This run uses the IHP SG13G2 PDK with a modified .lib file. The gates' delay, capacitance and power values were changed, so the results differ from those of the original IHP SG13G2. The other PDK files (.lef, .gds, wire RC) are unchanged.

$ cat config.mk
export PLATFORM = ihp-sg13g2
export DESIGN_NAME = vga_capture_decim_flat
export DESIGN_NICKNAME = d
export VERILOG_FILES = /design/src/rtl/vga_capture_decim_pkg.sv /design/src/rtl/vga_capture_decim_if.sv /design/src/rtl/vga_capture_decim_sync_edge_det.sv /design/src/rtl/vga_capture_decim.sv /design/src/flat_wrapper.sv
export SDC_FILE = /design/constraint.sdc
export NUM_CORES = 1
export LEC_CHECK = 0
export BUFFER_PORTS_ARGS = -buffer_cell sg13g2_buf_2
export CORE_MARGIN = 22
export CORE_UTILIZATION = 47
export CTS_CLUSTER_SIZE = 7
export DETAILED_ROUTE_END_ITERATION = 8
export GPL_ROUTABILITY_DRIVEN = 0
export LIB_FILES = /design/modified/sg13g2_stdcell_typ_1p20V_25C.lib
export PLACE_DENSITY = 0.7
export SLEW_MARGIN = 20
export SYNTH_ARGS = -nofsm -noshare
export SYNTH_HDL_FRONTEND = slang
export SYNTH_SLANG_ARGS = --single-unit
export TNS_END_PERCENT = 1
$ cat constraint.sdc
create_clock -name clk -period 2.6 [get_ports clk]
set_clock_uncertainty 0.2 [all_clocks]
set_input_delay 0.26 -clock clk [delete_from_list [all_inputs] [get_ports clk]]
set_output_delay 0.26 -clock clk [all_outputs]
set_load 0.05 [all_outputs]
$ cat src/rtl/vga_capture_decim_pkg.sv
// Shared VGA 640x480 timing, x5 decimation geometry and capture state encoding.
package vga_capture_decim_pkg;
  localparam int H_ACTIVE       = 640;
  localparam int V_ACTIVE       = 480;
  localparam int DECIM          = 5;
  localparam int OUT_W          = H_ACTIVE / DECIM;   // 128
  localparam int OUT_H          = V_ACTIVE / DECIM;   // 96
  localparam int FRAME_WRITES   = OUT_W * OUT_H;
  localparam int ADDR_W         = 14;

  localparam int H_SYNC_W       = 96;
  localparam int H_BACK_PORCH   = 48;
  localparam int H_FRONT_PORCH  = 16;
  localparam int V_SYNC_W       = 2;
  localparam int V_BACK_PORCH   = 33;
  localparam int V_FRONT_PORCH  = 10;

  localparam int H_ACT_START_DEF = H_SYNC_W + H_BACK_PORCH;
  localparam int V_ACT_START_DEF = V_SYNC_W + V_BACK_PORCH;
  localparam int H_TOTAL_DEF     = H_ACT_START_DEF + H_ACTIVE + H_FRONT_PORCH;
  localparam int V_TOTAL_DEF     = V_ACT_START_DEF + V_ACTIVE + V_FRONT_PORCH;

  typedef enum logic [1:0] {ST_UNLOCKED, ST_LOCKED, ST_CAPTURE, ST_DONE} cap_state_e;

  function automatic logic [2:0] sub_inc(input logic [2:0] s);
    return (s == 3'(DECIM - 1)) ? 3'd0 : s + 3'd1;
  endfunction
endpackage

$ cat src/rtl/vga_capture_decim_if.sv
// Video-in / frame-buffer-write bundle; slave is the capture block.
interface vga_capture_decim_if;
  import vga_capture_decim_pkg::*;
  logic              pix_en;
  logic              hsync;
  logic              vsync;
  logic [2:0]        rgb_in;
  logic              wr_en;
  logic [ADDR_W-1:0] wr_addr;
  logic [2:0]        wr_data;
  logic              frame_done;
  logic              sync_err;

  modport master (output pix_en, hsync, vsync, rgb_in,
                  input  wr_en, wr_addr, wr_data, frame_done, sync_err);
  modport slave  (input  pix_en, hsync, vsync, rgb_in,
                  output wr_en, wr_addr, wr_data, frame_done, sync_err);
endinterface

$ cat src/rtl/vga_capture_decim_sync_edge_det.sv
// Falling-edge pulse for one sync line, qualified by pix_en against the last sampled level.
module sync_edge_det (
  input  logic clk,
  input  logic reset,
  input  logic en,
  input  logic sync,
  output logic fall
);
  logic hist;

  always_ff @(posedge clk) begin
    if (!reset)  hist <= 1'b1;
    else if (en) hist <= sync;
  end

  assign fall = en & hist & ~sync;
endmodule

$ cat src/rtl/vga_capture_decim.sv
// Captures a 640x480 VGA stream and writes the top-left pixel of each 5x5 block (128x96).
module vga_capture_decim
  import vga_capture_decim_pkg::*;
#(
  parameter int H_ACT_START = H_ACT_START_DEF,
  parameter int V_ACT_START = V_ACT_START_DEF,
  parameter int H_TOTAL     = H_TOTAL_DEF,
  parameter int V_TOTAL     = V_TOTAL_DEF
) (
  input logic               clk,
  input logic               reset,
  vga_capture_decim_if.slave bus
);
  localparam int H_ACT_END = H_ACT_START + H_ACTIVE;
  localparam int V_ACT_END = V_ACT_START + V_ACTIVE;
  localparam logic [ADDR_W-1:0] LAST_ADDR = ADDR_W'(FRAME_WRITES - 1);

  cap_state_e        state, state_nxt;
  logic [9:0]        h_cnt, v_cnt, h_nxt, v_nxt;
  logic [2:0]        h_sub, v_sub;
  logic [1:0]        sync_s, fall;
  logic              h_fall, v_fall, active, keep, line_end, last_wr;
  logic              wr_en_r, sync_err_r;
  logic [ADDR_W-1:0] wr_addr_r;
  logic [2:0]        wr_data_r;

  assign sync_s = {bus.vsync, bus.hsync};
  for (genvar i = 0; i < 2; i++) begin : g_edge
    sync_edge_det u_det (.clk(clk), .reset(reset), .en(bus.pix_en), .sync(sync_s[i]), .fall(fall[i]));
  end
  assign h_fall = fall[0];
  assign v_fall = fall[1];

  // Counters after this sample: the sample on the hsync edge is pixel 0.
  always_comb begin
    h_nxt = h_cnt;
    v_nxt = v_cnt;
    if (h_fall)                          h_nxt = '0;
    else if (h_cnt != 10'(H_TOTAL - 1))  h_nxt = h_cnt + 10'd1;
    if (v_fall)      v_nxt = '0;
    else if (h_fall) v_nxt = v_cnt + 10'd1;
  end

  assign active   = bus.pix_en && (h_nxt >= 10'(H_ACT_START)) && (h_nxt < 10'(H_ACT_END))
                                && (v_nxt >= 10'(V_ACT_START)) && (v_nxt < 10'(V_ACT_END));
  assign line_end = active && (h_nxt == 10'(H_ACT_END - 1));
  assign keep     = active && !v_fall && (state == ST_CAPTURE) && (h_sub == '0) && (v_sub == '0);
  assign last_wr  = wr_en_r && (wr_addr_r == LAST_ADDR);

  always_ff @(posedge clk) begin
    if (!reset) state <= ST_UNLOCKED;
    else        state <= state_nxt;
  end

  // Any vsync edge re-arms the frame; a short/long frame is only flagged once locked.
  always_comb begin
    state_nxt = state;
    if (v_fall) state_nxt = ST_LOCKED;
    else begin
      case (state)
        ST_UNLOCKED: state_nxt = ST_UNLOCKED;
        ST_LOCKED:   if (bus.pix_en && v_cnt == 10'(V_ACT_START)) state_nxt = ST_CAPTURE;
        ST_CAPTURE:  if (last_wr) state_nxt = ST_DONE;
        ST_DONE:     state_nxt = ST_LOCKED;
        default:     state_nxt = ST_UNLOCKED;
      endcase
    end
  end

  always_ff @(posedge clk) begin
    if (!reset) begin
      h_cnt      <= '0;
      v_cnt      <= '0;
      h_sub      <= '0;
      v_sub      <= '0;
      wr_en_r    <= 1'b0;
      wr_addr_r  <= '0;
      wr_data_r  <= '0;
      sync_err_r <= 1'b0;
    end else begin
      wr_en_r <= keep;
      if (bus.pix_en) begin
        h_cnt     <= h_nxt;
        v_cnt     <= v_nxt;
        wr_data_r <= bus.rgb_in;
        if (h_fall || v_fall) h_sub <= '0;
        else if (active)      h_sub <= sub_inc(h_sub);
        if (v_fall)           v_sub <= '0;
        else if (line_end)    v_sub <= sub_inc(v_sub);
      end
      if (v_fall && state != ST_UNLOCKED && v_cnt != 10'(V_TOTAL - 1)) sync_err_r <= 1'b1;
      if (v_fall)       wr_addr_r <= '0;
      else if (wr_en_r) wr_addr_r <= (wr_addr_r == LAST_ADDR) ? '0 : wr_addr_r + 1'b1;
    end
  end

  assign bus.wr_en      = wr_en_r;
  assign bus.wr_addr    = wr_addr_r;
  assign bus.wr_data    = wr_data_r;
  assign bus.frame_done = (state == ST_DONE);
  assign bus.sync_err   = sync_err_r;
endmodule

$ cat src/flat_wrapper.sv
// flat-port wrapper written by rule: the top's interface ports become plain ports
module vga_capture_decim_flat import vga_capture_decim_pkg::*;
#(
  parameter int H_ACT_START = H_ACT_START_DEF,
  parameter int V_ACT_START = V_ACT_START_DEF,
  parameter int H_TOTAL     = H_TOTAL_DEF,
  parameter int V_TOTAL     = V_TOTAL_DEF
)
  (clk, reset, bus_pix_en, bus_hsync, bus_vsync, bus_rgb_in, bus_wr_en, bus_wr_addr, bus_wr_data, bus_frame_done, bus_sync_err);
  vga_capture_decim_if bus_i ();
  input logic clk;
  input logic reset;
  input wire logic [$bits(bus_i.pix_en)-1:0] bus_pix_en;
  input wire logic [$bits(bus_i.hsync)-1:0] bus_hsync;
  input wire logic [$bits(bus_i.vsync)-1:0] bus_vsync;
  input wire logic [$bits(bus_i.rgb_in)-1:0] bus_rgb_in;
  output wire logic [$bits(bus_i.wr_en)-1:0] bus_wr_en;
  output wire logic [$bits(bus_i.wr_addr)-1:0] bus_wr_addr;
  output wire logic [$bits(bus_i.wr_data)-1:0] bus_wr_data;
  output wire logic [$bits(bus_i.frame_done)-1:0] bus_frame_done;
  output wire logic [$bits(bus_i.sync_err)-1:0] bus_sync_err;
  assign bus_i.pix_en = bus_pix_en;
  assign bus_i.hsync = bus_hsync;
  assign bus_i.vsync = bus_vsync;
  assign bus_i.rgb_in = bus_rgb_in;
  assign bus_wr_en = bus_i.wr_en;
  assign bus_wr_addr = bus_i.wr_addr;
  assign bus_wr_data = bus_i.wr_data;
  assign bus_frame_done = bus_i.frame_done;
  assign bus_sync_err = bus_i.sync_err;
  vga_capture_decim #(.H_ACT_START(H_ACT_START), .V_ACT_START(V_ACT_START), .H_TOTAL(H_TOTAL), .V_TOTAL(V_TOTAL)) u_core (.clk(clk), .reset(reset), .bus(bus_i));
endmodule
$ cat ihp-sg13g2_excerpts/config.mk
# From ihp-sg13g2/config.mk (excerpt)
# A value set with ?= is a default, which the design's own settings replace.
export DONT_USE_CELLS += \
sg13g2_lgcp_1 \
sg13g2_sighold \
sg13g2_slgcp_1 \
sg13g2_dfrbp_2
export CORE_MARGIN ?= 17.5
export PLACE_DENSITY ?= 0.65
export MIN_ROUTING_LAYER    ?= Metal2
export MAX_ROUTING_LAYER    ?= Metal5
$ cat ihp-sg13g2_excerpts/tech.lef
# From ihp-sg13g2/lef/sg13g2_tech.lef (excerpt)
LAYER Metal1
  TYPE ROUTING ;
  DIRECTION HORIZONTAL ;
  PITCH 0.42 ;
  WIDTH 0.16 ;
END Metal1
LAYER Metal2
  TYPE ROUTING ;
  DIRECTION VERTICAL ;
  PITCH 0.48 ;
  WIDTH 0.20 ;
END Metal2
LAYER Metal3
  TYPE ROUTING ;
  DIRECTION HORIZONTAL ;
  PITCH 0.42 ;
  WIDTH 0.20 ;
END Metal3
LAYER Metal4
  TYPE ROUTING ;
  DIRECTION VERTICAL ;
  PITCH 0.48 ;
  WIDTH 0.20 ;
END Metal4
LAYER Metal5
  TYPE ROUTING ;
  DIRECTION HORIZONTAL ;
  PITCH 0.42 ;
  WIDTH 0.20 ;
END Metal5
# From ihp-sg13g2/lef/sg13g2_stdcell.lef (excerpt)
SITE CoreSite
  CLASS CORE ;
  SIZE 0.48 BY 3.78 ;
END CoreSite
$ cat ihp-sg13g2_excerpts/setRC.tcl
# From ihp-sg13g2/setRC.tcl (excerpt)
# Resistance in kohm and capacitance in pF, per um of wire. Final timing uses extracted values instead.
set_layer_rc -layer Metal2 -resistance 2.53519E-03 -capacitance 1.69121E-04
set_layer_rc -layer Metal3 -resistance 1.54329E-03 -capacitance 1.82832E-04
set_layer_rc -layer Metal4 -resistance 6.31424E-04 -capacitance 1.66454E-04
set_layer_rc -layer Metal5 -resistance 6.84051E-04 -capacitance 8.57431E-05
set_wire_rc -signal -resistance 2.07259E-03 -capacitance 1.73072E-04
set_wire_rc -clock -resistance 2.48603E-03 -capacitance 1.44812E-04
$ cat ihp-sg13g2_excerpts/modified/cells.lib
/* modified .lib: these are not the original PDK's values */
/* Excerpt of the modified library that the flow read. It holds, for a selection of cell families,
   the type with the most instances after synthesis of the first run. Some cells of the worst setup
   path after layout of the first run are included. Some of that path's arcs have their delay table,
   with only the index points near the path's slews and loads. Where several tables fit an arc's
   edges, the slowest sets its delay; tables that set no delay on this path are left out. The other
   tables are samples, cut to their first index points. Everything else is left out. */
/* /design/modified/sg13g2_stdcell_typ_1p20V_25C.lib (modified) */
library (sg13g2_stdcell_typ_1p20V_25C) {
  delay_model : table_lookup;
  capacitive_load_unit (1,pf);
  leakage_power_unit : "1pW";
  time_unit : "1ns";
  voltage_unit : "1V";
  input_threshold_pct_fall : 50;
  input_threshold_pct_rise : 50;
  nom_voltage : 1.2;
  output_threshold_pct_fall : 50;
  output_threshold_pct_rise : 50;
  slew_lower_threshold_pct_fall : 20;
  slew_lower_threshold_pct_rise : 20;
  slew_upper_threshold_pct_fall : 80;
  slew_upper_threshold_pct_rise : 80;
  power_lut_template (POWER_7x7ds1) {
    variable_1 : input_transition_time;
    variable_2 : total_output_net_capacitance;
  }
  lu_table_template (TIMING_DELAY_7x7ds1) {
    variable_1 : input_net_transition;
    variable_2 : total_output_net_capacitance;
  }
  power_lut_template (passive_POWER_7x1ds1) {
    variable_1 : input_transition_time;
  }
  cell (sg13g2_a21o_1) {
    area : 12.7008;
    pin (X) {
      direction : "output";
      function : "((A1*A2)+B1)";
      timing () {
        related_pin : "B1";
        timing_sense : positive_unate;
        timing_type : combinational;
        when : "(A1 * !A2)";
        cell_fall (TIMING_DELAY_7x7ds1) {
          index_1 ("0.0966, 0.174");
          index_2 ("0.001, 0.0234, 0.039");
          values ( \
            "0.191178, 0.292555, 0.34913", \
            "0.228006, 0.331753, 0.388629" \
          );
        }
      }
    }
    pin (A1) {
      direction : "input";
      capacitance : 0.00239147;
    }
    pin (A2) {
      direction : "input";
      capacitance : 0.00247046;
    }
    pin (B1) {
      direction : "input";
      capacitance : 0.00231583;
    }
  }
  cell (sg13g2_a21oi_1) {
    area : 9.072;
    cell_leakage_power : 76.6996;
    pin (Y) {
      direction : "output";
      function : "!((A1*A2)+B1)";
      internal_power () {
        related_pin : "B1";
        rise_power (POWER_7x7ds1) {
          index_1 ("0.0186, 0.0966");
          index_2 ("0.001, 0.0234, 0.039");
          values ( \
            "0.00275597, 0.00330585, 0.00325512", \
            "0.00268293, 0.00300001, 0.00305904" \
          );
        }
      }
    }
    pin (A1) {
      direction : "input";
      capacitance : 0.00265225;
    }
    pin (A2) {
      direction : "input";
      capacitance : 0.00268355;
    }
    pin (B1) {
      direction : "input";
      capacitance : 0.0025329;
    }
  }
  cell (sg13g2_and2_1) {
    area : 9.072;
    cell_leakage_power : 92.1987;
    pin (X) {
      direction : "output";
      function : "(A*B)";
      timing () {
        related_pin : "A";
        timing_sense : positive_unate;
        timing_type : combinational;
        cell_rise (TIMING_DELAY_7x7ds1) {
          index_1 ("0.0186, 0.0966");
          index_2 ("0.001, 0.0234, 0.039");
          values ( \
            "0.0696124, 0.141836, 0.187724", \
            "0.103412, 0.176657, 0.222466" \
          );
        }
      }
    }
    pin (A) {
      direction : "input";
      capacitance : 0.00188149;
    }
    pin (B) {
      direction : "input";
      capacitance : 0.00187673;
    }
  }
  cell (sg13g2_buf_1) {
    area : 7.2576;
    cell_leakage_power : 112.523;
    pin (X) {
      direction : "output";
      function : "A";
      timing () {
        related_pin : "A";
        timing_sense : positive_unate;
        timing_type : combinational;
        cell_rise (TIMING_DELAY_7x7ds1) {
          index_1 ("0.0186, 0.0966");
          index_2 ("0.001, 0.0234, 0.039");
          values ( \
            "0.0720663, 0.167207, 0.230392", \
            "0.120313, 0.216381, 0.279669" \
          );
        }
      }
    }
    pin (A) {
      direction : "input";
      capacitance : 0.00176544;
    }
  }
  cell (sg13g2_dfrbpq_1) {
    area : 48.9888;
    cell_leakage_power : 357.361;
    pin (Q) {
      direction : "output";
      function : "IQ";
      timing () {
        related_pin : "CLK";
        timing_sense : non_unate;
        timing_type : rising_edge;
        cell_rise (TIMING_DELAY_7x7ds1) {
          index_1 ("0.0186, 0.0966");
          index_2 ("0.0234, 0.039, 0.0648");
          values ( \
            "0.312394, 0.37347, 0.474806", \
            "0.36618, 0.427419, 0.528251" \
          );
        }
      }
    }
    pin (CLK) {
      direction : "input";
      capacitance : 0.00227114;
      internal_power () {
        rise_power (passive_POWER_7x1ds1) {
          index_1 ("0.0186, 0.0966");
          values ( \
            "0.0142504, 0.013752" \
          );
        }
      }
    }
    pin (D) {
      direction : "input";
      capacitance : 0.00116409;
    }
    pin (RESET_B) {
      direction : "input";
      capacitance : 0.00417106;
    }
    ff (IQ,IQN) {
      clear : "RESET_B'";
      clocked_on : "CLK";
      next_state : "D";
    }
  }
  cell (sg13g2_inv_1) {
    area : 5.4432;
    cell_leakage_power : 48.5125;
    pin (Y) {
      direction : "output";
      function : "!(A)";
      timing () {
        related_pin : "A";
        timing_sense : negative_unate;
        timing_type : combinational;
        cell_rise (TIMING_DELAY_7x7ds1) {
          index_1 ("0.0186, 0.0966, 0.174");
          index_2 ("0.001, 0.0234, 0.039");
          values ( \
            "0.0203591, 0.0840479, 0.126856", \
            "0.0394351, 0.126105, 0.170619", \
            "0.0489647, 0.15942, 0.209125" \
          );
        }
      }
    }
    pin (A) {
      direction : "input";
      capacitance : 0.00243733;
    }
  }
  cell (sg13g2_mux2_1) {
    area : 18.144;
    cell_leakage_power : 204.461;
    pin (X) {
      direction : "output";
      function : "(!S*A0)+(S*A1)";
      timing () {
        related_pin : "S";
        timing_sense : negative_unate;
        timing_type : combinational;
        when : "(A0 * !A1)";
        cell_fall (TIMING_DELAY_7x7ds1) {
          index_1 ("0.0186, 0.0966");
          index_2 ("0.001, 0.0234");
          values ( \
            "0.133063, 0.196497", \
            "0.165112, 0.228477" \
          );
        }
      }
    }
    pin (A0) {
      direction : "input";
      capacitance : 0.00283616;
    }
    pin (A1) {
      direction : "input";
      capacitance : 0.0029423;
    }
    pin (S) {
      direction : "input";
      capacitance : 0.00515132;
    }
  }
  cell (sg13g2_nand2_1) {
    area : 7.2576;
    cell_leakage_power : 93.4324;
    pin (Y) {
      direction : "output";
      function : "!(A*B)";
    }
    pin (A) {
      direction : "input";
      capacitance : 0.00225103;
    }
    pin (B) {
      direction : "input";
      capacitance : 0.00232293;
    }
  }
  cell (sg13g2_nand4_1) {
    area : 10.8864;
    pin (Y) {
      direction : "output";
      function : "!(A*B*C*D)";
      timing () {
        related_pin : "C";
        timing_sense : negative_unate;
        timing_type : combinational;
        cell_rise (TIMING_DELAY_7x7ds1) {
          index_1 ("0.0186, 0.0966, 0.174");
          index_2 ("0.001, 0.0234, 0.039");
          values ( \
            "0.0307433, 0.0900436, 0.130135", \
            "0.0595148, 0.130265, 0.171169", \
            "0.0761854, 0.163179, 0.207953" \
          );
        }
      }
    }
    pin (A) {
      direction : "input";
      capacitance : 0.0022394;
    }
    pin (B) {
      direction : "input";
      capacitance : 0.00234807;
    }
    pin (C) {
      direction : "input";
      capacitance : 0.00236267;
    }
    pin (D) {
      direction : "input";
      capacitance : 0.00233949;
    }
  }
  cell (sg13g2_nor2_1) {
    area : 7.2576;
    cell_leakage_power : 63.0219;
    pin (Y) {
      direction : "output";
      function : "!(A+B)";
      internal_power () {
        related_pin : "B";
        rise_power (POWER_7x7ds1) {
          index_1 ("0.0186, 0.0966, 0.174");
          index_2 ("0.001, 0.0234");
          values ( \
            "0.00201821, 0.00239569", \
            "0.00194284, 0.00216684", \
            "0.00208206, 0.00214686" \
          );
        }
      }
    }
    pin (A) {
      direction : "input";
      capacitance : 0.00331434;
    }
    pin (B) {
      direction : "input";
      capacitance : 0.00318178;
    }
  }
  cell (sg13g2_nor4_2) {
    area : 21.7728;
    pin (Y) {
      direction : "output";
      function : "!(A+B+C+D)";
      timing () {
        related_pin : "C";
        timing_sense : negative_unate;
        timing_type : combinational;
        cell_rise (TIMING_DELAY_7x7ds1) {
          index_1 ("0.0186, 0.0966");
          index_2 ("0.001, 0.0468");
          values ( \
            "0.146383, 0.58641", \
            "0.184264, 0.628206" \
          );
        }
      }
    }
    pin (A) {
      direction : "input";
      capacitance : 0.00627718;
    }
    pin (B) {
      direction : "input";
      capacitance : 0.0062317;
    }
    pin (C) {
      direction : "input";
      capacitance : 0.00618255;
    }
    pin (D) {
      direction : "input";
      capacitance : 0.00603203;
    }
  }
  cell (sg13g2_o21ai_1) {
    area : 9.072;
    cell_leakage_power : 160.833;
    pin (Y) {
      direction : "output";
      function : "!((A1+A2)*B1)";
      timing () {
        related_pin : "A1";
        timing_sense : negative_unate;
        timing_type : combinational;
        cell_rise (TIMING_DELAY_7x7ds1) {
          index_1 ("0.0186, 0.0966");
          index_2 ("0.001, 0.0234");
          values ( \
            "0.0594889, 0.199028", \
            "0.08486, 0.227868" \
          );
        }
      }
    }
    pin (A1) {
      direction : "input";
      capacitance : 0.0028321;
    }
    pin (A2) {
      direction : "input";
      capacitance : 0.0028061;
    }
    pin (B1) {
      direction : "input";
      capacitance : 0.00269609;
    }
  }
  cell (sg13g2_or3_1) {
    area : 12.7008;
    cell_leakage_power : 114.608;
    pin (X) {
      direction : "output";
      function : "(A+B+C)";
      timing () {
        related_pin : "A";
        timing_sense : positive_unate;
        timing_type : combinational;
        cell_rise (TIMING_DELAY_7x7ds1) {
          index_1 ("0.0186, 0.0966, 0.174");
          index_2 ("0.001, 0.0234, 0.039");
          values ( \
            "0.0852144, 0.1745, 0.232197", \
            "0.139183, 0.22899, 0.286634", \
            "0.175875, 0.267123, 0.324717" \
          );
        }
      }
    }
    pin (A) {
      direction : "input";
      capacitance : 0.0025164;
    }
    pin (B) {
      direction : "input";
      capacitance : 0.0024518;
    }
    pin (C) {
      direction : "input";
      capacitance : 0.00233099;
    }
  }
  cell (sg13g2_tiehi) {
    area : 7.2576;
    cell_leakage_power : 61.5501;
    pin (L_HI) {
      direction : "output";
      function : "1";
    }
  }
  cell (sg13g2_xnor2_1) {
    area : 14.5152;
    cell_leakage_power : 194.767;
    pin (Y) {
      direction : "output";
      function : "!(A^B)";
      timing () {
        related_pin : "A";
        timing_sense : non_unate;
        timing_type : combinational;
        cell_rise (TIMING_DELAY_7x7ds1) {
          index_1 ("0.0186, 0.0966, 0.174");
          index_2 ("0.001, 0.0234, 0.039");
          values ( \
            "0.0805062, 0.275894, 0.408994", \
            "0.121268, 0.323503, 0.457141", \
            "0.14659, 0.364623, 0.499416" \
          );
        }
      }
    }
    pin (A) {
      direction : "input";
      capacitance : 0.0053407;
    }
    pin (B) {
      direction : "input";
      capacitance : 0.00483389;
    }
  }
}
(results with the modified .lib)
* Use of the excerpt's cells after synthesis of the first run *
cells by type
  cell type         count  area of all instances (um^2)
  dfrbpq_1          49     2,400.5
  nor2_1            38     275.8
  a21oi_1           28     254.0
  nand2_1           27     196.0
  inv_1             20     108.9
  xnor2_1           14     203.2
  nand4_1           14     152.4
  o21ai_1           12     108.9
  or3_1             11     139.7
  buf_1             10     72.6
  and2_1            8      72.6
  a21o_1            3      38.1
  nor4_2            2      43.5
  mux2_1            2      36.3
  tiehi             1      7.3
  other types (18)  68     778.3
  total             307    4,887.9

* Cell delays on the worst setup path of the routed design of the first run *
Loads are pin plus wire capacitance. Wire resistance can move a delay away from a plain table lookup.

start of the path
  kind = register to register
  clock arrival at the launching flip-flop = 0.3389 ns

arcs
  cell type  arc     edge in and out  wire delay to the input (ns)  input transition (ns)  fanout  output load (pF)  arc delay (ns)  output arrival (ns)
  dfrbpq_1   CLK->Q  rise->rise       0.0000                        0.0637                 6       0.0263            0.3546          0.6935
  nand4_1    B->Y    rise->fall       0.0003                        0.1586                 2       0.0062            0.1440          0.8378
  buf_1      A->X    fall->fall       0.0001                        0.1058                 3       0.0148            0.1781          1.0160
  nor4_2     C->Y    fall->rise       0.0001                        0.0806                 3       0.0153            0.3147          1.3308
  a221oi_1   A2->Y   rise->fall       0.0002                        0.3026                 1       0.0033            0.2417          1.5726
  a21o_1     B1->X   fall->fall       0.0000                        0.1715                 2       0.0076            0.2572          1.8298
  nand4_1    C->Y    fall->rise       0.0001                        0.0658                 5       0.0171            0.0957          1.9255
  buf_1      A->X    rise->rise       0.0002                        0.0957                 2       0.0090            0.1540          2.0797
  mux2_1     S->X    rise->fall       0.0000                        0.0684                 1       0.0052            0.1655          2.2453
  a21oi_1    A2->Y   fall->rise       0.0000                        0.0394                 1       0.0024            0.1101          2.3554

end of the path
  arrival time = 2.3554 ns
  data required time = 2.5513 ns
  slack = 0.1959 ns

(results with the modified .lib)
==> results of run 1 <==
==> cell type report <==
class / count / area share
clock inverters: 7 / 0.00662
tie cells: 49 / 0.0618
multi-input cells: 222 / 0.386
flip-flops and latches: 49 / 0.417
clock buffers: 9 / 0.0227
inverters: 21 / 0.0202
repair buffers: 52 / 0.0854
==> cell usage in the layout (no fill, tap or decap), drive strengths merged, types with 8 or more instances in the layout <==
master   n
buf     54
dfrbpq  49
tiehi   49
nor2    38
a21oi   28
inv     28
nand2   27
nand3   16
xnor2   14
nand4   14
o21ai   12
or3     11
nor3    11
and2     8
nor4     8
==> stage by stage <==
stage,std cells,setup WS [ns],utilization,instance area [sq um]
after floorplan,355,0.417,-,5240
after global placement,383,0.164,0.545,5450
after detailed placement,383,0.0342,0.545,5450
after CTS,406,0.138,0.573,5730
after global routing,409,0.00843,0.576,5760
final,409,0.196,0.576,5760
==> flip-flops by register name (all words and copies together) (netlist names) <==
name and cells:
u_core.bus.wr_addr 14, u_core.h_cnt 10, u_core.v_cnt 10, u_core.bus.wr_data 3
u_core.h_sub 3, u_core.v_sub 3, u_core.g_edge.u_det.hist 2, u_core.state 2
u_core.bus.sync_err 1, u_core.bus.wr_en 1
==> logic make-up after synthesis <==
family | count (synthesis) | synth area share
simple gates | 150 | 0.288
compound gates | 49 | 0.0976
flops | 49 | 0.491
buf+inv | 35 | 0.0523
xor+xnor | 21 | 0.0624
mux | 2 | 0.00742
other cells | 1 | 0.00148
==> where the power goes <==
part,switching [mW],internal [mW]
registers,0.00614,1.32
clock network,0.150,0.162
logic,0.0428,0.0269
total,0.198,1.50
==> worst max-delay path by stage <==
stage / start / to / depth (start not counted)
2_1_floorplan: bus_pix_en / u_core.h_sub[0] / 11
4_1_cts: u_core.g_edge[0].u_det.hist / u_core.h_sub[0] / 9
6_report: u_core.v_cnt[1] / u_core.h_sub[2] / 9
3_3_place_gp: bus_hsync / u_core.h_sub[1] / 10
3_5_place_dp: bus_hsync / u_core.h_sub[0] / 10
5_1_grt: u_core.v_cnt[1] / u_core.h_sub[2] / 9
==> layer usage <==
layer / routed length (um) / up-vias
Metal1: - / 1256
Metal2: 4620 / 1012
Metal3: 3400 / 51
Metal4: 278 / 0
Metal5: 0 / -
==> cell usage after synthesis <==
| cell | n | share of area |
|---|---|---|
| nor4_1 | 6 | 0.013 |
| nor3_2 | 1 | 0.0033 |
| and2_1 | 8 | 0.015 |
| nor4_2 | 2 | 0.0089 |
| or3_1 | 11 | 0.029 |
| a22oi_1 | 3 | 0.0067 |
| or4_1 | 1 | 0.0030 |
| nor2b_1 | 1 | 0.0019 |
| mux2_1 | 2 | 0.0074 |
| nand3_1 | 16 | 0.030 |
| tiehi | 1 | 0.0015 |
| a21oi_1 | 28 | 0.052 |
| inv_1 | 20 | 0.022 |
| or2_1 | 3 | 0.0056 |
| a21o_1 | 3 | 0.0078 |
| xor2_1 | 7 | 0.021 |
| nand3b_1 | 2 | 0.0052 |
| and3_1 | 3 | 0.0078 |
| o21ai_1 | 12 | 0.022 |
| and3_2 | 1 | 0.0026 |
| buf_1 | 10 | 0.015 |
| dfrbpq_1 | 49 | 0.49 |
| nand4_1 | 14 | 0.031 |
| buf_8 | 1 | 0.0048 |
| buf_4 | 3 | 0.0089 |
| xnor2_1 | 14 | 0.042 |
| inv_2 | 1 | 0.0015 |
| nor2_1 | 38 | 0.056 |
| and4_1 | 5 | 0.015 |
| nor3_1 | 10 | 0.019 |
| nand2b_1 | 1 | 0.0019 |
| nand2_1 | 27 | 0.040 |
| a221oi_1 | 3 | 0.0089 |
==> repair_timing <==
action                                  4_1_cts  5_1_grt
setup buffers                                 0        3
hold buffers                                  7        0
gates resized for setup                       0        1
endpoints found under the setup margin        0        2
hold endpoints to repair                      5        0
==> worst max-delay path, delay by kind of cell, from the launching register on <==
kind                   cells  cell delay [ns]
AOI/OAI and AO/OA          3             0.61
and+or+nand+nor            3             0.55
DFF                        1             0.35
buffers and inverters      2             0.33
muxes                      1             0.17
==> results.py, run 1 <==
metrics = {
    "grt": {
        "grt_max_degree": 9,
        "overflow": 0,
        "grt_pass1_vias": 2266,
        "antenna_found_initial": 0,
        "grtUsagemetal3": 0.0779,
        "grt_use_metal2": 0.151,
        "grt_pass1_wl_um": 13400,
        "busiest_layer": "Metal2",
        "grt_use_metal4": 0,
        "grt_util_all_layers": 0.0549,
    },
    "sta": {
        "report.final.slew_viol_count": 0,
        "tns_ns": 0,
        "hold_violations": 0,
        "drv_fanout": 0,
        "fin_crit_ns": 2.40,
        "hold_ws_ns": 0.0330,
        "relSlewSlack": 0.808,
        "rsz0062_at_grt": "false",
        "setup_viol": 0,
        "post-route-period-util": 0.925,
        "worst_pin_slew_ns": 0.480,
        "fmax_mhz": 416,
    },
    "floorplanning": {
        "die_area_sq_um": 21300,
        "die_width_um": 146,
        "ios": 28,
        "row_count": 26,
        "start_util": 0.489,
        "die_h_um": 146,
        "nWellTaps": 0,
        "core_sq_um": 10000,
    },
    "synthesis": {
        "yosys_warnings": 1,
        "syn_inst": 307,
        "synth_seq_cells": 49,
        "synth_seq_area_share": 0.491,
        "syn_area_sq_um": 4890,
        "syn_avg_cell_area_sq_um": 15.9,
        "yosysUniqueCellTypes": 33,
    },
    "flow_run": {
        "max_cap_violations": 0,
    },
    "cts": {
        "ctsHtreeMaxLevel": 3,
        "clk_pin_slew_ns": 0.07,
        "cts_tree": "done",
        "clk_latency_ns": 0.35,
        "cts-root-buf": "buf_4",
        "numCtsBuffers": 9,
        "clockBufferDepth": 2,
        "cts_sinks": 49,
    },
    "worst_setup_path": {
        "r2r_start": "u_core.v_cnt[1]",
        "critPathKind": "reg -> reg",
        "critPathRequiredTime_ns": 2.55,
        "r2r_slack_ns": 0.20,
        "path_max_fanout": 6,
        "startpoint_type": "flop",
        "cp.arrival_ns": 2.36,
        "critPathCaptureType": "flop",
        "max_stage_delay_ns": 0.35,
        "worstPathCellList": "nand4_1 -> buf_1 -> nor4_2 -> a221oi_1 -> a21o_1 -> nand4_1 -> buf_1 -> mux2_1 -> a21oi_1",
        "worstRegToRegCells": 9,
        "timing.rr.end": "u_core.h_sub[2]",
        "slowest_stage": "dfrbpq_1",
    },
    "pwr": {
        "p_per_area_nw_per_um2": 296,
        "peakVddDrop_v": 0.00243,
        "p_leak_nw": 286,
        "power_mw": 1.70,
    },
    "outcome": {
        "outcome": "finished clean",
    },
    "finish": {
        "diodes": 0,
        "finalNetCount": 412,
        "multi_input_area_sq_um": 2220,
        "syn2layout_area_growth_pct": 17.8,
        "drive_above_1_share": 0.103,
        "fillers": 571,
        "seq_area_sq_um": 2400,
    },
    "drt": {
        "routedWlPerCell_um": 20.3,
        "vias": 2319,
        "drt-pass1-iter-count": 4,
        "drc": 0,
        "viasPerCell": 5.67,
        "drt_wl_total_um": 8310,
        "drtIter0Drc": 145,
        "postRouteAntennaNets": 0,
    },
    "hold_path": {
        "hp-start": "reset",
        "whs_path_depth": 3,
        "min_path_type": "in -> reg",
        "holdPathEnd": "u_core.bus.wr_en",
    },
    "placement": {
        "numPortBuffers": 27,
        "dp_hpwl_um": 6400,
    },
}
Note: power is estimated with default switching activity, not from simulation.
==> run 2, diff against run 1 <==
Settings changed: CORE_UTILIZATION 47 to 45, PLACE_DENSITY 0.7 to 0.68.
Clock period 2.6 ns to 2.8 ns, I/O delays scaled along.
(results with the modified .lib)
==> run 2 against run 1 <==
Net effect:
- die area grew 3.1%
- first-iteration DRC count grew 21%
- flip-flop and latch count is the same
- combinational power decreased by 6.3%
- global-route usage decreased by 0.14 points
- sequential power down 7%
- critical path depth unchanged
- largest cell class unchanged
- total power is 7.1% lower
- via count is 1.1% lower
- cell count down 0.24%
==> results.py, run 2 (same netlist as run 1, synthesis figures left out) <==
metrics = {
    "outcome": {
        "outcome": "finished clean",
    },
    "finish": {
        "largest_register_ffs": 14,
        "post-route-util": 0.543,
        "mostFrequentLayoutCells": "dfrbpq_1, tiehi, nor2_1",
        "fin_area_sq_um": 5750,
        "finalNetCount": 411,
        "diodes": 0,
        "syn2layout_area_growth_pct": 17.6,
        "drive_above_1_share": 0.103,
    },
    "grt": {
        "antenna_found_initial": 0,
        "grt_pass1_vias": 2338,
        "overflow": 0,
        "grt_max_degree": 9,
        "grt_pass1_wl_um": 13500,
        "grt_util_all_layers": 0.0535,
    },
    "pwr": {
        "power_mw": 1.58,
        "peakVddDrop_v": 0.00376,
        "p_leak_nw": 326,
        "p_per_area_nw_per_um2": 275,
    },
    "worst_setup_path": {
        "worstPathCellList": "dlygate4sd3_1 -> buf_2 -> nand3b_1 -> or4_1 -> a221oi_1 -> a21o_1 -> nand4_1 -> buf_2 -> nor4_2",
        "startpoint_type": "primary input",
        "max_stage_delay_ns": 0.51,
        "critPathRequiredTime_ns": 2.73,
        "path_max_fanout": 6,
        "crit_path_frequent_cell": "buf_2",
        "critPathKind": "in -> reg",
        "critPathCaptureType": "flop",
        "slowest_stage": "dlygate4sd3_1",
        "cp.arrival_ns": 2.65,
    },
    "drt": {
        "drt_wl_total_um": 8400,
        "drt-pass1-iter-count": 4,
        "metal4_length_um": 255,
        "viasPerCell": 5.62,
        "routedWlPerCell_um": 20.6,
        "metal2_length_um": 4640,
        "drtIter0Drc": 176,
        "postRouteAntennaNets": 0,
        "wl_metal3_um": 3500,
        "drc": 0,
        "vias": 2294,
    },
    "floorplanning": {
        "die_width_um": 148,
        "row_count": 27,
        "core_sq_um": 10600,
        "ios": 28,
        "die_h_um": 148,
        "die_area_sq_um": 22000,
        "start_util": 0.462,
        "nWellTaps": 0,
    },
    "cts": {
        "numCtsBuffers": 9,
        "cts-root-buf": "buf_4",
        "cts_tree": "done",
        "clockBufferDepth": 2,
        "ctsResizeCount": 0,
        "clk_pin_slew_ns": 0.07,
        "clk_latency_ns": 0.34,
        "ctsHtreeMaxLevel": 3,
        "cts_sinks": 49,
    },
    "sta": {
        "setup_viol": 0,
        "drv_fanout": 0,
        "worst_pin_slew_ns": 0.455,
        "fin_crit_ns": 2.72,
        "setup_ws_ns": 0.0781,
        "relSlewSlack": 0.819,
        "post-route-period-util": 0.972,
        "hold_violations": 0,
        "tns_ns": 0,
        "fmax_mhz": 367,
        "report.final.slew_viol_count": 0,
    },
    "placement": {
        "dp_hpwl_um": 6410,
        "dp_worst_setup_slack_ns": 0.258,
        "dpl_cell_area_sq_um": 5450,
        "numPortBuffers": 27,
    },
    "hold_path": {
        "min_path_type": "in -> reg",
    },
    "flow_run": {
        "max_cap_violations": 0,
    },
}
-- run 2: power by group --
group / switching [mW] / total, mW / internal (mW)
Clock: 0.139 / 0.290 / 0.150
Sequential: 0.00576 / 1.23 / 1.22
Combinational: 0.0403 / 0.0654 / 0.0251
-- run 2: final cells by class --
type                       instances  area (sq um)
fill                             612          4830
sequential                        49          2400
multi-input combinational        222          2220
timing repair buffer              51           484
tie                               49           356
clock buffer                       9           131
inverter                          21           116
clock inverter                     7          38.1
-- run 2: path summary, 6_finish.rpt --
check	slack [ns]	depth (start not counted)	start	endpoint
setup / recovery	0.08	9	bus_hsync	u_core.bus.wr_en
hold / removal	0.06	3	reset	u_core.h_sub[1]
setup reg to reg	0.28	7	u_core.v_cnt[1]	u_core.bus.wr_en
hold reg to reg	0.22	2	u_core.bus.wr_data[0]	u_core.bus.wr_data[0]
-- run 2: repair_timing --
item | in CTS | in global routing
endpoints found under the setup margin | 0 | 2
setup buffers | 0 | 2
hold endpoints to repair | 5 | 0
hold buffers | 7 | 0
-- run 2: per-stage QoR --
step / cells / hold WS (ns)
6_report: 408 / 0.0597
5_1_grt: 408 / 0.0542
4_1_cts: 406 / 0.0581
3_5_place_dp: 383 / 0.200
3_3_place_gp: 383 / 0.188
2_1_floorplan: 355 / 0.172
-- run 2: routing by layer --
metal   part of all wire  track usage
Metal5                 0            0
Metal3              0.42       0.0825
Metal2              0.55        0.138
Metal4             0.030            0
-- run 2: worst max-delay path, delay by kind of cell --
family / cells / cell delay, ns
buffers and inverters: 3 / 0.86
and+or+nand+nor: 4 / 1.04
AOI/OAI and AO/OA: 2 / 0.47
==> run 3, diff against run 2 <==
Settings changed: BUFFER_PORTS_ARGS -buffer_cell sg13g2_buf_2 to -buffer_cell sg13g2_buf_1, CORE_MARGIN 22 to not set, SETUP_SLACK_MARGIN set to 0.1.
(results with the modified .lib)
==> run 3 against run 2 <==
Net effect:
- count of clock-buffer cells in the layout unchanged
- highest routed layer unchanged
- register-to-register slack improved by 0.07 ns
- flip-flop and latch count unchanged
- routed wire length decreased by 5.1%
- largest power group unchanged
- maximum frequency increased by 11%
- cell count decreased by 0.98%
- critical path depth decreased by 1
- combinational power decreased by 11%
==> results.py, run 3 (same netlist as run 1, synthesis figures left out) <==
metrics = {
    "worst_setup_path": {
        "cp.arrival_ns": 2.40,
        "r2r_slack_ns": 0.35,
        "crit_start": "u_core.v_cnt[1]",
        "critPathRequiredTime_ns": 2.75,
        "worstPathCellList": "nand4_1 -> or4_1 -> a221oi_1 -> a21o_1 -> nand4_1 -> buf_2 -> or3_1 -> a21oi_1",
        "path_max_fanout": 6,
        "slowest_stage": "or4_1",
        "setup.worst_path.end": "u_core.h_sub[0]",
        "max_stage_delay_ns": 0.38,
        "worstRegToRegCells": 8,
        "crit_path_frequent_cell": "nand4_1",
        "r2r_start": "u_core.v_cnt[1]",
        "startpoint_type": "flop",
        "critPathKind": "reg -> reg",
        "timing.rr.end": "u_core.h_sub[0]",
        "critPathCaptureType": "flop",
    },
    "drt": {
        "viasPerCell": 5.72,
        "vias": 2312,
        "drc": 0,
        "routedWlPerCell_um": 19.7,
        "drt_wl_total_um": 7970,
        "postRouteAntennaNets": 0,
        "drt-pass1-iter-count": 4,
        "drtIter0Drc": 153,
    },
    "sta": {
        "rsz0062_at_grt": "false",
        "relSlewSlack": 0.813,
        "setup_viol": 0,
        "fin_crit_ns": 2.45,
        "drv_fanout": 0,
        "hold_violations": 0,
        "tns_ns": 0,
        "post-route-period-util": 0.876,
        "fmax_mhz": 408,
        "worst_pin_slew_ns": 0.468,
        "report.final.slew_viol_count": 0,
        "hold_ws_ns": 0.0316,
    },
    "finish": {
        "finalNetCount": 407,
        "fin_area_sq_um": 5640,
        "drive_above_1_share": 0.0371,
        "mostFrequentLayoutCells": "dfrbpq_1, tiehi, buf_1",
        "diodes": 0,
        "syn2layout_area_growth_pct": 15.5,
        "largest_register_ffs": 14,
    },
    "pwr": {
        "p_per_area_nw_per_um2": 280,
        "p_comb_frac": 0.037,
        "p_leak_nw": 333,
        "seqPwrFrac": 0.777,
        "swShare": 0.119,
        "peakVddDrop_v": 0.00250,
        "internal_power_mw": 1.39,
        "power_mw": 1.58,
        "p_clk_frac": 0.186,
        "switchingPower_uw": 187,
    },
    "placement": {
        "dpl_cell_area_sq_um": 5390,
        "numPortBuffers": 27,
        "dp_hpwl_um": 6030,
    },
    "grt": {
        "overflow": 0,
        "grt_pass1_vias": 2302,
        "grt_pass1_wl_um": 13300,
        "grt_util_all_layers": 0.0587,
        "grt_max_degree": 9,
        "antenna_found_initial": 0,
    },
    "floorplanning": {
        "die_width_um": 139,
        "die_area_sq_um": 19400,
        "start_util": 0.462,
        "die_h_um": 139,
        "row_count": 27,
        "ios": 28,
        "nWellTaps": 0,
        "core_sq_um": 10600,
    },
    "cts": {
        "cts-root-buf": "buf_4",
        "clk_pin_slew_ns": 0.08,
        "ctsHtreeMaxLevel": 3,
        "clk_latency_ns": 0.35,
        "ctsResizeCount": 0,
        "numCtsBuffers": 9,
        "cts_tree": "done",
        "cts_sinks": 49,
        "clockBufferDepth": 2,
    },
    "hold_path": {
        "whs_path_depth": 3,
        "min_path_type": "in -> reg",
    },
    "outcome": {
        "outcome": "finished clean",
    },
    "flow_run": {
        "max_cap_violations": 0,
    },
}
run 3: layout make-up:
type                       instances  area (sq um)
clock buffer                       9           131
clock inverter                     7          38.1
fill                             599          4940
inverter                          21           116
multi-input combinational        222          2220
sequential                        49          2400
tie                               49           356
timing repair buffer              47           379
run 3: power by group through the flow:
stage | clock network, mW | registers [mW] | logic, mW
after floorplan | 0 | 1.25 | 0.0355
after global routing | 0.330 | 1.23 | 0.0670
after detailed placement | 0 | 1.25 | 0.0543
final | 0.294 | 1.23 | 0.0585
after CTS | 0.305 | 1.23 | 0.0583
after global placement | 0 | 1.25 | 0.0541
run 3: critical path: cells and delay by family, from the launching register on:
| kind | cells | cell delay (ns) |
|---|---|---|
| AOI/OAI and AO/OA | 3 | 0.57 |
| buffers and inverters | 1 | 0.18 |
| DFF | 1 | 0.36 |
| and+or+nand+nor | 4 | 0.94 |
run 3: worst min-delay path by stage:
stage,slack [ns],end,startpoint
floorplan,0.17,u_core.g_edge[0].u_det.hist,u_core.g_edge[0].u_det.hist
global placement,0.19,u_core.g_edge[1].u_det.hist,u_core.g_edge[1].u_det.hist
detailed placement,0.21,u_core.g_edge[1].u_det.hist,u_core.g_edge[1].u_det.hist
CTS,0.02,u_core.g_edge[0].u_det.hist,bus_hsync
global route,0.006,u_core.g_edge[0].u_det.hist,bus_hsync
finish,0.03,u_core.g_edge[0].u_det.hist,bus_hsync
run 3: metal layers:
layer,vias to the layer above,wire length [um],global-route usage
Metal5,-,0,0
Metal4,0,408,0.00362
Metal3,83,3330,0.0854
Metal2,986,4230,0.155
Metal1,1243,-,-
run 3: metrics by stage:
stage                     setup slack [ns]  cells   util
after floorplan                      0.597    355      -
after global placement               0.321    382  0.510
after detailed placement             0.232    382  0.510
after CTS                            0.283    402  0.532
after global routing                 0.177    404  0.533
final                                0.347    404  0.533
run 3: repair_timing:
action                                  CTS  global route
endpoints found under the setup margin    0             3
hold buffers                              4             0
endpoints found under the hold margin     4             0
setup buffers                             0             2
